**config.mk**
```make
export PLATFORM = asap7
export DESIGN_NAME = led_mux_drv
export DESIGN_NICKNAME = d
export VERILOG_FILES = /design/src/rtl/led_mux_drv_pkg.sv /design/src/rtl/led_mux_drv_pwm_gate.sv /design/src/rtl/led_mux_drv.sv
export SDC_FILE = /design/constraint.sdc
export NUM_CORES = 1
export LEC_CHECK = 0
export BUFFER_PORTS_ARGS = -buffer_cell BUFx4_ASAP7_75t_R
export CAP_MARGIN = 20
export CORE_ASPECT_RATIO = 0.7
export CORE_MARGIN = 1.2
export CORE_UTILIZATION = 53
export CORNER = TC
export CTS_CLUSTER_SIZE = 8
export DETAILED_ROUTE_END_ITERATION = 6
export PLACE_DENSITY = 0.78
export SYNTH_ARGS = -nofsm -noshare
export SYNTH_HDL_FRONTEND = slang
export SYNTH_HIERARCHICAL = 1
export SYNTH_MINIMUM_KEEP_SIZE = 0
export SYNTH_SLANG_ARGS = --single-unit
```
**constraint.sdc**
```tcl
# times in ps, capacitances in fF
create_clock -name CK_i -period 260 [get_ports CK_i]
set_input_delay 26 -clock CK_i [delete_from_list [all_inputs] [get_ports CK_i]]
set_output_delay 26 -clock CK_i [all_outputs]
set_load 1 [all_outputs]
```
**src/rtl/led_mux_drv_pkg.sv**
```systemverilog
// rtl/led_mux_drv_pkg.sv - shared constants, types and width helpers for the LED matrix driver
//
// Purpose: holds the default geometry and timing of the 3x6 LED matrix scan,
// the fixed 16-step on-phase split, the slot phase enum, and the constant
// functions the driver uses to size its counters from its parameters.
// Ports: none (package).
package led_mux_drv_pkg;

  // Default scan geometry/timing (1 us tick at 135 MHz).
  localparam int LP_DEF_PDIV_N  = 135;
  localparam int LP_DEF_ROW_N   = 3;
  localparam int LP_DEF_COL_N   = 6;
  localparam int LP_DEF_LED_N   = 18;
  localparam int LP_DEF_BLANK_N = 40;
  localparam int LP_DEF_STEP_N  = 60;

  // The on-phase is always split into 16 sub-steps, whether or not PWM is built.
  localparam int LP_PWM_STEPS   = 16;
  localparam int LP_BRIGHT_W    = 4;
  localparam int LP_STEP_IDX_W  = 4;

  typedef enum logic {
    PH_BLANK = 1'b0,
    PH_ON    = 1'b1
  } phase_e;

  // Bits needed to hold 0..n-1; never less than 1 so a 1-state counter
  // still has a legal vector width.
  function automatic int log2(input int n);
    int w;
    w = 1;
    while ((1 << w) < n) begin
      w = w + 1;
    end
    return w;
  endfunction

  // Ticks per row slot: blanking followed by the 16-step on-phase.
  function automatic int slot_len(input int blank_n, input int step_n);
    return blank_n + LP_PWM_STEPS * step_n;
  endfunction

  localparam int LP_DEF_SLOT_N = slot_len(LP_DEF_BLANK_N, LP_DEF_STEP_N);
  localparam int LP_DEF_PDIV_W = log2(LP_DEF_PDIV_N);
  localparam int LP_DEF_SLOT_W = log2(LP_DEF_SLOT_N);
  localparam int LP_DEF_ROW_W  = log2(LP_DEF_ROW_N);

endpackage

```
**src/rtl/led_mux_drv_pwm_gate.sv**
```systemverilog
// rtl/led_mux_drv_pwm_gate.sv - on-phase sub-step counter and optional brightness gate
//
// Purpose: tracks the sub-step index s (0..15) within the on-phase of a row
// slot with a tick/step counter pair (no divider). With LED_MUX_PWM_EN
// defined, it also holds the per-frame brightness snapshot and opens the
// gate while s <= bright snapshot; otherwise the gate is tied to 1.
// Ports:
//   clk       in  1  clock, rising edge
//   rst_n     in  1  asynchronous active-low reset
//   tick      in  1  scan tick (one CK wide)
//   phase_on  in  1  current slot count is in the on-phase
//   slot_wrap in  1  current slot count is the last of the slot
//   snap_en   in  1  frame snapshot strobe (qualified with tick by the caller)
//   bright    in  4  brightness request 0..15
//   gate      out 1  column enable for the current sub-step
module led_pwm_gate
  import led_mux_drv_pkg::*;
#(
  parameter int C_STEP_N = LP_DEF_STEP_N
)
(
  input  logic                   clk,
  input  logic                   rst_n,
  input  logic                   tick,
  input  logic                   phase_on,
  input  logic                   slot_wrap,
  input  logic                   snap_en,
  input  logic [LP_BRIGHT_W-1:0] bright,
  output logic                   gate
);

  localparam int               LP_TW        = log2(C_STEP_N);
  localparam logic [LP_TW-1:0] LP_TICK_LAST = LP_TW'(C_STEP_N - 1);

  logic [LP_TW-1:0]         tick_cnt;
  logic [LP_STEP_IDX_W-1:0] step;

  // The slot wrap clears the pair before the step index could pass 15.
  always_ff @(posedge clk or negedge rst_n) begin
    if (!rst_n) begin
      tick_cnt <= '0;
      step     <= '0;
    end else if (tick) begin
      if (slot_wrap) begin
        tick_cnt <= '0;
        step     <= '0;
      end else if (phase_on) begin
        if (tick_cnt == LP_TICK_LAST) begin
          tick_cnt <= '0;
          step     <= step + 1'b1;
        end else begin
          tick_cnt <= tick_cnt + 1'b1;
        end
      end
    end
  end

`ifdef LED_MUX_PWM_EN
  logic [LP_BRIGHT_W-1:0] bright_q;

  always_ff @(posedge clk or negedge rst_n) begin
    if (!rst_n) begin
      bright_q <= '0;
    end else if (snap_en) begin
      bright_q <= bright;
    end
  end

  assign gate = (step <= bright_q);
`else
  // Brightness is not built; the step counter keeps slot timing identical.
  logic unused_bright;
  assign unused_bright = ^{bright, step, snap_en};
  assign gate          = 1'b1;
`endif

endmodule

```
**src/rtl/led_mux_drv.sv**
```systemverilog
// rtl/led_mux_drv.sv - time-multiplexed LED matrix driver with anti-ghosting blanking
//
// Purpose: scans a C_ROW_N x C_COL_N LED matrix from the LEDs_ON_i request
// vector. Each row slot opens with C_BLANK_N ticks fully off, then a
// 16-sub-step on-phase. The request (and brightness) is snapshotted once
// per frame so the image never tears mid-scan. Optional 16-level PWM is
// built when the LED_MUX_PWM_EN macro is defined.
// Ports:
//   CK_i      in  1        clock, rising edge
//   XARST_i   in  1        asynchronous active-low reset
//   LEDs_ON_i in  C_LED_N  LED request, bit i -> row i/C_COL_N, col i%C_COL_N
//   BRIGHT_i  in  4        brightness 0..15 (PWM build only)
//   ROWs_o    out C_ROW_N  row enables, active high, at most one set
//   XCOLs_o   out C_COL_N  column sinks, active low
//   FRAME_o   out 1        one-CK pulse marking the frame snapshot
module led_mux_drv
  import led_mux_drv_pkg::*;
#(
  parameter int C_PDIV_N  = LP_DEF_PDIV_N,
  parameter int C_ROW_N   = LP_DEF_ROW_N,
  parameter int C_COL_N   = LP_DEF_COL_N,
  parameter int C_LED_N   = LP_DEF_LED_N,
  parameter int C_BLANK_N = LP_DEF_BLANK_N,
  parameter int C_STEP_N  = LP_DEF_STEP_N
)
(
  input  logic                   CK_i,
  input  logic                   XARST_i,
  input  logic [C_LED_N-1:0]     LEDs_ON_i,
  input  logic [LP_BRIGHT_W-1:0] BRIGHT_i,
  output logic [C_ROW_N-1:0]     ROWs_o,
  output logic [C_COL_N-1:0]     XCOLs_o,
  output logic                   FRAME_o
);

  localparam int LP_SLOT_N = slot_len(C_BLANK_N, C_STEP_N);
  localparam int LP_MAT_N  = C_ROW_N * C_COL_N;
  localparam int LP_PW     = log2(C_PDIV_N);
  localparam int LP_SW     = log2(LP_SLOT_N);
  localparam int LP_RW     = log2(C_ROW_N);

  localparam logic [LP_PW-1:0] LP_PDIV_LAST = LP_PW'(C_PDIV_N - 1);
  localparam logic [LP_SW-1:0] LP_SLOT_LAST = LP_SW'(LP_SLOT_N - 1);
  localparam logic [LP_SW-1:0] LP_BLANK     = LP_SW'(C_BLANK_N);
  localparam logic [LP_RW-1:0] LP_ROW_LAST  = LP_RW'(C_ROW_N - 1);

  logic [LP_PW-1:0]    pdiv_q;
  logic [LP_SW-1:0]    slot_q;
  logic [LP_RW-1:0]    row_q;
  logic [LP_MAT_N-1:0] snap_q;
  logic                ee;
  logic                slot_wrap;
  logic                frame_start;
  logic                gate;
  phase_e              phase;
  logic [C_ROW_N-1:0]  rows_d;
  logic [C_COL_N-1:0]  xcols_d;

  assign ee          = (pdiv_q == LP_PDIV_LAST);
  assign slot_wrap   = (slot_q == LP_SLOT_LAST);
  assign frame_start = ee && (row_q == '0) && (slot_q == '0);
  assign phase       = (slot_q >= LP_BLANK) ? PH_ON : PH_BLANK;

  always_ff @(posedge CK_i or negedge XARST_i) begin
    if (!XARST_i) begin
      pdiv_q <= '0;
    end else if (ee) begin
      pdiv_q <= '0;
    end else begin
      pdiv_q <= pdiv_q + 1'b1;
    end
  end

  always_ff @(posedge CK_i or negedge XARST_i) begin
    if (!XARST_i) begin
      slot_q <= '0;
      row_q  <= '0;
    end else if (ee) begin
      if (slot_wrap) begin
        slot_q <= '0;
        row_q  <= (row_q == LP_ROW_LAST) ? '0 : row_q + 1'b1;
      end else begin
        slot_q <= slot_q + 1'b1;
      end
    end
  end

  // Zero-extending into the full matrix keeps positions >= C_LED_N dark.
  always_ff @(posedge CK_i or negedge XARST_i) begin
    if (!XARST_i) begin
      snap_q <= '0;
    end else if (frame_start) begin
      snap_q <= LP_MAT_N'(LEDs_ON_i);
    end
  end

  led_pwm_gate #(
    .C_STEP_N (C_STEP_N)
  ) u_pwm_gate (
    .clk       (CK_i),
    .rst_n     (XARST_i),
    .tick      (ee),
    .phase_on  (phase == PH_ON),
    .slot_wrap (slot_wrap),
    .snap_en   (frame_start),
    .bright    (BRIGHT_i),
    .gate      (gate)
  );

  // Outputs are decoded from the counters and registered, so they trail the
  // tick that moves phase/row/step by one CK. The row can only change at a
  // slot wrap, which always lands in a blank phase.
  always_comb begin
    rows_d  = '0;
    xcols_d = '1;
    if (phase == PH_ON) begin
      for (int r = 0; r < C_ROW_N; r++) begin
        if (row_q == LP_RW'(r)) begin
          rows_d[r] = 1'b1;
          for (int c = 0; c < C_COL_N; c++) begin
            if (gate && snap_q[r * C_COL_N + c]) begin
              xcols_d[c] = 1'b0;
            end
          end
        end
      end
    end
  end

  always_ff @(posedge CK_i or negedge XARST_i) begin
    if (!XARST_i) begin
      ROWs_o  <= '0;
      XCOLs_o <= '1;
      FRAME_o <= 1'b0;
    end else begin
      ROWs_o  <= rows_d;
      XCOLs_o <= xcols_d;
      FRAME_o <= frame_start;
    end
  end

endmodule
```
==> results of run 1 <==
[layer usage]
layer / GRT usage [%] / part of all wire (%)
M7: 0 / 0
M2: 16.7 / 40
M3: 12.8 / 46
M6: 0 / 0.16
M5: 2.39 / 4.0
M4: 2.72 / 10
[through the flow]
step                      util (%)  setup TNS (ps)  total power [W]  std cells  area (µm²)
after floorplan                  -            -117         0.000168        293        38.7
after global placement        65.9               0         0.000179        384        44.0
after detailed placement      65.9           -19.5         0.000180        384        44.0
after CTS                     67.8               0         0.000279        398        45.2
after global routing          68.2           -49.4         0.000288        399        45.5
final                         68.2           -1.23         0.000280        399        45.5
[repair_timing]
action	4_1_cts	5_1_grt
endpoints found under the hold margin	48	0
cloned	0	0
endpoints found under the setup margin	19	24
pin swaps	1	0
setup buffers	2	1
resized for setup	0	1
hold buffers	4	0
[worst max path at each step]
| stage | to | slack, ps | depth (start not counted) |
|---|---|---|---|
| global placement | snap_q[11] | 0.4 | 5 |
| detailed placement | snap_q[10] | -2 | 5 |
| finish | snap_q[10] | -0.7 | 6 |
| global route | snap_q[10] | -6 | 6 |
| CTS | row_q[1] | 0.8 | 6 |
| floorplan | snap_q[12] | -13 | 6 |
[worst min-delay path: cells and delay by family]
family | cells | cell delay, ps
AND/OR/NAND/NOR | 1 | 27
AO/OA/AOI/OAI | 1 | 8
buffers and inverters | 2 | 29
[cell type report]
type	instances	area [µm²]	area share (%)
clock inverters	3	0.277	0.609
repair buffers	63	6.11	13.4
tie cells	49	2.14	4.71
flip-flops and latches	48	18.2	40.0
well taps	50	1.46	3.21
multi-input cells	134	14.8	32.6
clock buffers	5	0.365	0.802
inverters	47	2.11	4.65
[registers in the layout (all words and copies together), names as in the netlist]
name	cells
slot_q	10
XCOLs_o	6
row_q	2
ROWs_o	3
snap_q	18
pdiv_q	8
FRAME_o	1
[power by group through the flow]
stage	registers, W	logic (W)	clock network (W)
final	0.000155	0.0000199	0.000105
after CTS	0.000155	0.0000197	0.000104
after detailed placement	0.000161	0.0000186	0
after global routing	0.000155	0.0000215	0.000112
after global placement	0.000161	0.0000185	0
after floorplan	0.000161	0.00000674	0
==> summary.md, run 1 <==
| Metric | Value |
|---|---|
| Clock skew | `6.75 ps` |
| Hold Path Sink | `snap_q[15]` |
| WL final | `631 µm` |
| CP Cell Sequence | `NAND2x1, OR5x2, INVx4, NAND3x2, BUFx6f, AOI21x1` |
| # IOs | `34` |
| Worst setup margin | `-0.701 ps` |
| # setup viols final | `2` |
| Pleak | `40.3 nW` |
| Overall global routing resource usage | `7.03%` |
| P per Cell Area | `6150 nW/µm²` |
| Worst-Skew Late Latency | `60 ps` |
| Row count | `25` |
| Final hold violation count | `0` |
| # clock sinks | `48` |
| Commonest cells after routing, fill and taps aside | `TIEHIx1 (49), DFFASRHQNx1 (48), INVx1 (45)` |
| Post-Syn Instances | `246` |
| Area added between synthesis and finish | `24.2%` |
| Worst hold start | `LEDs_ON_i[15]` |
| Crit. End Element | `flop` |
| Reg-to-Reg End | `snap_q[10]` |
| Worst-margin pin slew | `130 ps` |
| N_diodes | `0` |
| Starting density of the core | `54.9%` |
| Reg-to-reg slack, setup | `-0.7 ps` |
| Initial DRC count | `73` |
| Delay-heaviest family, CP | `simple AND/OR/NAND/NOR gates` |
| Slowest CP cell | `DFFASRHQNx1` |
| Drt wl/cell | `1.58 µm` |
| Clk root buf | `BUFx2` |
| Final RePlAce weighted congestion | `0.546` |
| Synth Cell Area | `36.6 µm²` |
| RSZ-0062 raised after global routing | `true` |
| Number of global-route vias before repair | `2270` |
| Seq pwr share | `55.3%` |
| Buffers on Ports | `29` |
| CTS H-tree lvls | `2` |
| CTS Buf Count | `5` |
| First-pass GRT wire length | `1040 µm` |
| DP HPWL | `460 µm` |
| Hold slack final | `5.20 ps` |
| Final period utilization | `100%` |
| Total grt overflow | `0` |
| Failing checks | `setup timing` |
| Largest stage delay, worst path | `77 ps` |
| Clock share of power | `37.5%` |
| Fin nets | `372` |
| Final Max Slew Viols | `0` |
| WL M3 | `289 µm` |
| # DRC | `0` |
| Largest vdd supply drop | `2360 µV` |
| Arr. time, crit path | `303 ps` |
| Worst r2r src | `pdiv_q[5]` |
| Sw Ratio | `32.4%` |
| Antenna-violating nets left | `0` |
| Fmax | `3840 MHz` |
| Pre-CTS setup slack | `-1.91 ps` |
| Worst Path Required | `303 ps` |
| Hold Path Depth | `4` |
| Logic pwr share | `7.1%` |
| R2r worst-path depth | `6` |
| Max-cap violations | `0` |
| Fillcell total | `367` |
| CP startpoint | `pdiv_q[5]` |
| WL M2 | `251 µm` |
| Run status | `finished, violations left` |
| CP bufs+invs | `2` |
| Die ar. | `115 µm²` |
| DRT Pass-1 Iters | `2` |
| Post-synthesis area per instance | `0.149 µm²` |
| Synth warn | `33` |
| M4 routed WL | `63 µm` |
| Slew HR | `59.5%` |
| Critical-path maximum fanout | `10` |
| Pin count of the biggest net entering global routing | `30` |
| Post-layout minimum cycle time | `261 ps` |
| Clock Path Buffers | `2` |
| Commonest non-fill, non-tap cell in the layout | `TIEHIx1` |
| CP startpoint kind | `flop` |
| Net Switching | `0.0000907 W` |
| TritonCTS clock tree | `built` |
| Chip Width | `12.3 µm` |
| Fraction of layout cells with a size suffix above 1 | `28.9%` |
| Vias after detailed routing | `2548` |
| Routed vias/inst | `6.39` |
| HP Class | `input port to flop` |
| DIE HEIGHT | `9.36 µm` |
| Reg clk slew, reported paths | `50 ps` |
| CP Class | `flop to flop` |
| Core ar. | `66.7 µm²` |
| Pint | `0.000189 W` |
(Power assumes the default switching activity.)
==> run 2, diff against run 1 <==
--- a/config.mk
+++ b/config.mk
@@ -13,6 +13,7 @@
 export CORNER = TC
 export CTS_CLUSTER_SIZE = 8
 export DETAILED_ROUTE_END_ITERATION = 6
+export HOLD_SLACK_MARGIN = 6.0
 export PLACE_DENSITY = 0.78
 export SYNTH_ARGS = -nofsm -noshare
 export SYNTH_HDL_FRONTEND = slang
==> summary.md, run 2 (synthesis gave the netlist of run 1 again) <==
| Metric | Value |
|---|---|
| Worst Path Required | `302 ps (about the same)` |
| Fmax | `3830 MHz (about the same)` |
| Crit. End Element | `flop` |
| Core ar. | `66.7 µm² (unchanged)` |
| Antenna-violating nets left | `0 (unchanged)` |
| # DRC | `0 (unchanged)` |
| Reg-to-Reg End | `snap_q[10]` |
| Non-Filler Instances | `414 (+3.8%)` |
| Buffers on Ports | `29 (unchanged)` |
| Setup_tns | `-1.65 ps (-0.425 ps)` |
| Worst hold start | `LEDs_ON_i[5]` |
| CTS Buf Count | `5 (unchanged)` |
| Reg-to-reg slack, setup | `-0.9 ps (about the same)` |
| Clk root buf | `BUFx2` |
| Final instance area | `46.6 µm² (+2.4%)` |
| CP Cell Sequence | `NAND2x1, OR5x2, INVx4, NAND3x2, BUFx6f, AOI21x1` |
| Final RePlAce weighted congestion | `0.546 (unchanged)` |
| Overall global routing resource usage | `6.98% (-0.049 points)` |
| Worst r2r src | `pdiv_q[5]` |
| Worst-Skew Late Latency | `61 ps (about the same)` |
| Post-Place Cell Area | `44.0 µm² (unchanged)` |
| Commonest non-fill, non-tap cell in the layout | `TIEHIx1` |
| Final hold violation count | `0 (unchanged)` |
| WL final | `626 µm (-0.79%)` |
| Row count | `25 (unchanged)` |
| # IOs | `34 (unchanged)` |
| N_diodes | `0 (unchanged)` |
| CP Class | `flop to flop` |
| # clock sinks | `48 (unchanged)` |
| Clock Path Buffers | `2 (unchanged)` |
| First-pass GRT wire length | `1040 µm (-0.19%)` |
| CTS H-tree lvls | `2 (unchanged)` |
| # setup viols final | `2 (unchanged)` |
| Failing checks | `setup timing` |
| Area added between synthesis and finish | `27.1%` |
| Fin nets | `387 (+4.0%)` |
| Hold Path Depth | `4 (unchanged)` |
| DP HPWL | `460 µm (unchanged)` |
| Final period utilization | `100% (about the same)` |
| Largest reg by FF count | `snap_q` |
| Commonest cells after routing, fill and taps aside | `TIEHIx1 (49), DFFASRHQNx1 (48), INVx1 (45)` |
| Pin count of the biggest net entering global routing | `43 (+43%)` |
| P per Cell Area | `6070 nW/µm² (-1.2%)` |
| TritonCTS clock tree | `built` |
| Routed vias/inst | `6.17 (-3.4%)` |
| Vias after detailed routing | `2554 (+0.24%)` |
| DIE HEIGHT | `9.36 µm (unchanged)` |
| Final Max Slew Viols | `0 (unchanged)` |
| Largest vdd supply drop | `2280 µV (-3.6%)` |
| Pleak | `41.3 nW (+2.5%)` |
| Total grt overflow | `0 (unchanged)` |
| CP startpoint kind | `flop` |
| Hold Path Sink | `snap_q[5]` |
| Run status | `finished, violations left` |
| Worst setup margin | `-0.919 ps (-0.218 ps)` |
| Clock skew | `6.86 ps (+0.118 ps)` |
| Placed Cells | `384 (unchanged)` |
| Initial DRC count | `93 (+27%)` |
| R2r worst-path depth | `6 (unchanged)` |
| Number of global-route vias before repair | `2278 (+0.35%)` |
| Max-cap violations | `0 (unchanged)` |
| Slew HR | `43.8% (-16 points)` |
| Slowest CP cell | `DFFASRHQNx1` |
| Fraction of layout cells with a size suffix above 1 | `31.9% (+2.9 points)` |
| Worst-margin pin slew | `180 ps (+50.4 ps)` |
| DRT Pass-1 Iters | `4 (+2)` |
| Reg clk slew, reported paths | `49 ps (about the same)` |
| Drt wl/cell | `1.51 µm (-4.4%)` |
| HP Class | `input port to flop` |
| Pre-CTS setup slack | `-1.91 ps (unchanged)` |
| Critical-path maximum fanout | `10 (unchanged)` |
| RSZ-0062 raised after global routing | `true` |
| Starting density of the core | `54.9% (unchanged)` |
| Die ar. | `115 µm² (unchanged)` |
| Largest regs | `snap_q x18, slot_q x10, pdiv_q x8` |
| Arr. time, crit path | `303 ps (about the same)` |
| Largest stage delay, worst path | `77 ps (about the same)` |
| Chip Width | `12.3 µm (unchanged)` |
| Number of flip-flops in the largest register | `18 (unchanged)` |
| Post-layout minimum cycle time | `261 ps (+0.218 ps)` |
run 2: through the flow:
step / hold slack, ps / power [W] / utilization (%)
global route: 6.40 / 0.000292 / 69.8
detailed placement: 53.5 / 0.000180 / 65.9
floorplan: -0.668 / 0.000168 / -
CTS: 6.08 / 0.000279 / 67.9
global placement: 52.9 / 0.000179 / 65.9
finish: 7.27 / 0.000283 / 69.8
run 2: final cells by class:
type                            instances  area (µm²)
Tap cell                               50        1.46
Sequential cell                        48        18.2
Clock buffer                            5       0.365
Fill cell                             354        20.1
Multi-Input combinational cell        134        14.8
Inverter                               47        2.11
Clock inverter                          3       0.277
Tie cell                               49        2.14
Timing Repair Buffer                   78        7.20
run 2: worst max-delay path by stage:
stage / startpoint / endpoint / slack (ps) / depth (start not counted)
2_1_floorplan: pdiv_q[1] / snap_q[12] / -13 / 6
3_3_place_gp: pdiv_q[5] / snap_q[11] / 0.4 / 5
3_5_place_dp: pdiv_q[0] / snap_q[10] / -2 / 5
4_1_cts: pdiv_q[0] / row_q[1] / 0.8 / 6
5_1_grt: pdiv_q[5] / snap_q[10] / -6 / 6
6_report: pdiv_q[5] / snap_q[10] / -0.9 / 6
run 2: critical path: cells and delay by family (launching register included):
family,cells,cell delay (ps)
AOI/OAI and AO/OA,1,15
buffers and inverters,2,46
DFF,1,77
and+or+nand+nor,3,99
run 2: power by group:
group / total, W / switching [W] / internal, W
registers: 0.000155 / 0 / 0.000155
clock network: 0.000105 / 0.0000785 / 0.0000261
logic: 0.0000235 / 0.0000127 / 0.0000108
total: 0.000283 / 0.0000911 / 0.000192
run 2: what timing repair did:
item / CTS / global route
setup buffers: 2 / 1
gates resized for setup: 0 / 1
pin swaps: 1 / 0
endpoints found under the setup margin: 19 / 24
hold buffers: 5 / 14
endpoints found under the hold margin: 48 / 14
run 2: layer usage:
layer	global-route usage, %	up-vias	wire [µm]
M7	0	-	0
M6	0	0	0
M5	2.39	0	25
M4	2.72	24	61
M3	12.9	133	293
M2	16.3	1392	246
M1	-	1005	-
==> run 3, diff against run 2 <==
--- a/config.mk
+++ b/config.mk
@@ -5,6 +5,7 @@
 export SDC_FILE = /design/constraint.sdc
 export NUM_CORES = 1
 export LEC_CHECK = 0
+export ABC_AREA = 1
 export BUFFER_PORTS_ARGS = -buffer_cell BUFx4_ASAP7_75t_R
 export CAP_MARGIN = 20
 export CORE_ASPECT_RATIO = 0.7
==> summary.md, run 3 <==
| Metric | Value |
|---|---|
| Largest vdd supply drop | `2640 µV (+16%)` |
| CTS H-tree lvls | `2 (unchanged)` |
| CP Class | `flop to flop` |
| Starting density of the core | `56.5% (+1.6 points)` |
| Total power | `0.000290 W (+2.6%)` |
| Post-synthesis area per instance | `0.139 µm² (-6.6%)` |
| Final period utilization | `96.5% (-3.8 points)` |
| Routed vias/inst | `5.65 (-8.4%)` |
| # clock sinks | `48 (unchanged)` |
| Seq pwr share | `53.3% (-1.4 points)` |
| HP Class | `input port to asynchronous set/reset pin` |
| Slew HR | `41.2% (-2.6 points)` |
| Synth top cells by count | `INVx1 (65), DFFASRHQNx1 (48), OAI21x1 (47)` |
| Max-cap violations | `0 (unchanged)` |
| Reg-to-Reg End | `snap_q[15]` |
| Drt wl/cell | `1.39 µm (-8.2%)` |
| Register area share after synthesis | `47.3%` |
| Reg clk slew, reported paths | `42 ps (-7 ps)` |
| Clock skew | `5.34 ps (-1.52 ps)` |
| First-pass GRT wire length | `1090 µm (+4.5%)` |
| Die ar. | `120 µm² (+4.0%)` |
| Pin count of the biggest net entering global routing | `43 (unchanged)` |
| Netlist cell types | `29` |
| Buffers on Ports | `29 (unchanged)` |
| Final instance area | `49.1 µm² (+5.4%)` |
| Post-Place Cell Area | `45.2 µm² (+2.8%)` |
| DIE HEIGHT | `9.53 µm (+1.9%)` |
| # DRC | `0 (unchanged)` |
| # setup viols final | `0 (-2)` |
| Post-Syn Instances | `277 (+13%)` |
| Yosys reg bits | `48` |
| Clock share of power | `36.3% (-0.7 points)` |
| DP HPWL | `465 µm (+1.2%)` |
| Final RePlAce weighted congestion | `0.555 (+1.5%)` |
| Reg-to-reg slack, setup | `9 ps (+10 ps)` |
| Fillcell total | `368 (+4.0%)` |
| WL final | `633 µm (+1.1%)` |
| Commonest cells after routing, fill and taps aside | `INVx1 (65), TIEHIx1 (49), DFFASRHQNx1 (48)` |
| Worst r2r src | `pdiv_q[5]` |
| Commonest non-fill, non-tap cell in the layout | `INVx1` |
| M4 routed WL | `65 µm (+6.6%)` |
| Overall global routing resource usage | `7.01% (+0.030 points)` |
| Hold slack final | `12.0 ps (+4.68 ps)` |
| Synth Cell Area | `38.5 µm² (+5.1%)` |
| Fraction of layout cells with a size suffix above 1 | `29.8% (-2.1 points)` |
| N_diodes | `0 (unchanged)` |
| Post-layout minimum cycle time | `251 ps (-9.94 ps)` |
| Final Max Slew Viols | `0 (unchanged)` |
| Main flop type after synthesis | `DFFASRHQNx1` |
| Chip Width | `12.6 µm (+2.0%)` |
| # IOs | `34 (unchanged)` |
| Number of flip-flops in the largest register | `18 (unchanged)` |
| Total grt overflow | `0 (unchanged)` |
| Fin nets | `430 (+11%)` |
| Largest regs | `snap_q x18, slot_q x10, pdiv_q x8` |
| Top cell type's share of synthesized area | `47.3%` |
| Pint | `0.000207 W (+8.2%)` |
| Post-synth ARST share | `100%` |
| Setup_tns | `0 ps (+1.65 ps)` |
| DRT Pass-1 Iters | `4 (unchanged)` |
| Initial DRC count | `28 (-70%)` |
| Number of global-route vias before repair | `2498 (+9.7%)` |
| Largest reg by FF count | `snap_q` |
| Clock Path Buffers | `2 (unchanged)` |
| RSZ-0062 raised after global routing | `false` |
| CTS Buf Count | `5 (unchanged)` |
| CP startpoint kind | `flop` |
| Final hold violation count | `0 (unchanged)` |
| Synth warn | `33 (unchanged)` |
| Core ar. | `68.2 µm² (+2.2%)` |
| TritonCTS clock tree | `built` |
| R2r worst-path depth | `7 (+1)` |
| Fmax | `3980 MHz (+4.0%)` |
| Worst-margin pin slew | `188 ps (+8.30 ps)` |
| Clk root buf | `BUFx2` |
| Worst Path Required | `297 ps (-5 ps)` |
| WL M2 | `256 µm (+4.1%)` |
| Run status | `complete, no violations` |
| Critical-path maximum fanout | `18 (+8)` |
| Most common cell in the synthesized netlist | `INVx1` |
| Area added between synthesis and finish | `27.4%` |
| Arr. time, crit path | `288 ps (-15 ps)` |
| Row count | `25 (unchanged)` |
| Top post-synthesis cells by area | `DFFASRHQNx1 (47%), OAI21x1 (14%), INVx1 (7.4%)` |
| WL M3 | `287 µm (-2.0%)` |
| Crit. End Element | `flop` |
| Pleak | `42.7 nW (+3.4%)` |
| Net Switching | `0.0000828 W (-9.1%)` |
| Logic pwr share | `10.4% (+2.1 points)` |
| Antenna-violating nets left | `0 (unchanged)` |
| Largest area contributor in the synthesized netlist | `DFFASRHQNx1` |
| Sw Ratio | `28.5% (-3.7 points)` |
| Worst-Skew Late Latency | `57 ps (-4 ps)` |
| P per Cell Area | `5920 nW/µm² (-2.6%)` |
| Vias after detailed routing | `2577 (+0.90%)` |
-- run 3: power by group through the flow --
stage	Clock (W)	Combinational [W]	Sequential [W]
after floorplan	0	0.00000765	0.000161
after global placement	0	0.0000195	0.000161
after detailed placement	0	0.0000195	0.000161
after CTS	0.000107	0.0000295	0.000155
after global routing	0.000112	0.0000324	0.000155
final	0.000105	0.0000302	0.000155
-- run 3: through the flow --
stage / utilization [%] / worst slack [ps] / std cells
after floorplan: - / 1.22 / 324
after global placement: 66.4 / 13.8 / 406
after detailed placement: 66.4 / 12.6 / 406
after CTS: 71.6 / 8.50 / 453
after global routing: 72.0 / 0.905 / 456
final: 72.0 / 9.02 / 456
-- run 3: timing repair --
| item | in CTS | in global routing |
|---|---|---|
| setup buffers | 0 | 3 |
| gates resized for setup | 0 | 0 |
| setup endpoints to repair | 0 | 7 |
| hold buffers | 40 | 0 |
| hold endpoints to repair | 66 | 0 |
-- run 3: cells by family (layout without fill, tap and decap cells) --
group / Yosys count / in the layout / synth area share [%]
other: 2 / 49 / 0.227
AOI/OAI and AO/OA: 66 / 66 / 19.7
and+or+nand+nor: 80 / 80 / 20.3
xor gates and xnor gates: 6 / 6 / 2.50
DFF: 48 / 48 / 47.3
buffers and inverters: 75 / 157 / 10.1
-- run 3: worst max-delay path by stage --
stage,from,end,slack [ps]
CTS,slot_q[5],row_q[0],9
finish,pdiv_q[5],snap_q[15],9
detailed placement,slot_q[5],row_q[1],13
global placement,slot_q[5],row_q[0],14
floorplan,pdiv_q[0],slot_q[8],1
global route,pdiv_q[2],snap_q[13],0.9
-- run 3: worst max-delay path: stages (launching register included) --
cell	delay, ps
DFFASRHQNx1	78
AND2x2	32
NAND2x2	17
NOR2x2	25
INVx5	15
BUFx6f	30
OAI21x1	17
OAI21x1	10
-- run 3: per-layer routing --
layer	vias up	GRT usage [%]	part of all wire, %
M1	1053	-	-
M2	1382	15.9	40
M3	123	13.5	45
M4	19	2.37	10
M5	0	2.48	3.8
M6	0	0	0
M7	-	0	0
-- run 3: layout make-up --
| class | count | area, µm² | share of cell area [%] |
|---|---|---|---|
| tie cells | 49 | 2.14 | 4.37 |
| clock buffers | 6 | 0.569 | 1.16 |
| well taps | 50 | 1.46 | 2.97 |
| repair buffers | 82 | 7.13 | 14.5 |
| inverters | 68 | 3.13 | 6.39 |
| flip-flops and latches | 48 | 18.2 | 37.1 |
| clock inverters | 1 | 0.0875 | 0.178 |
| multi-input cells | 152 | 16.3 | 33.3 |
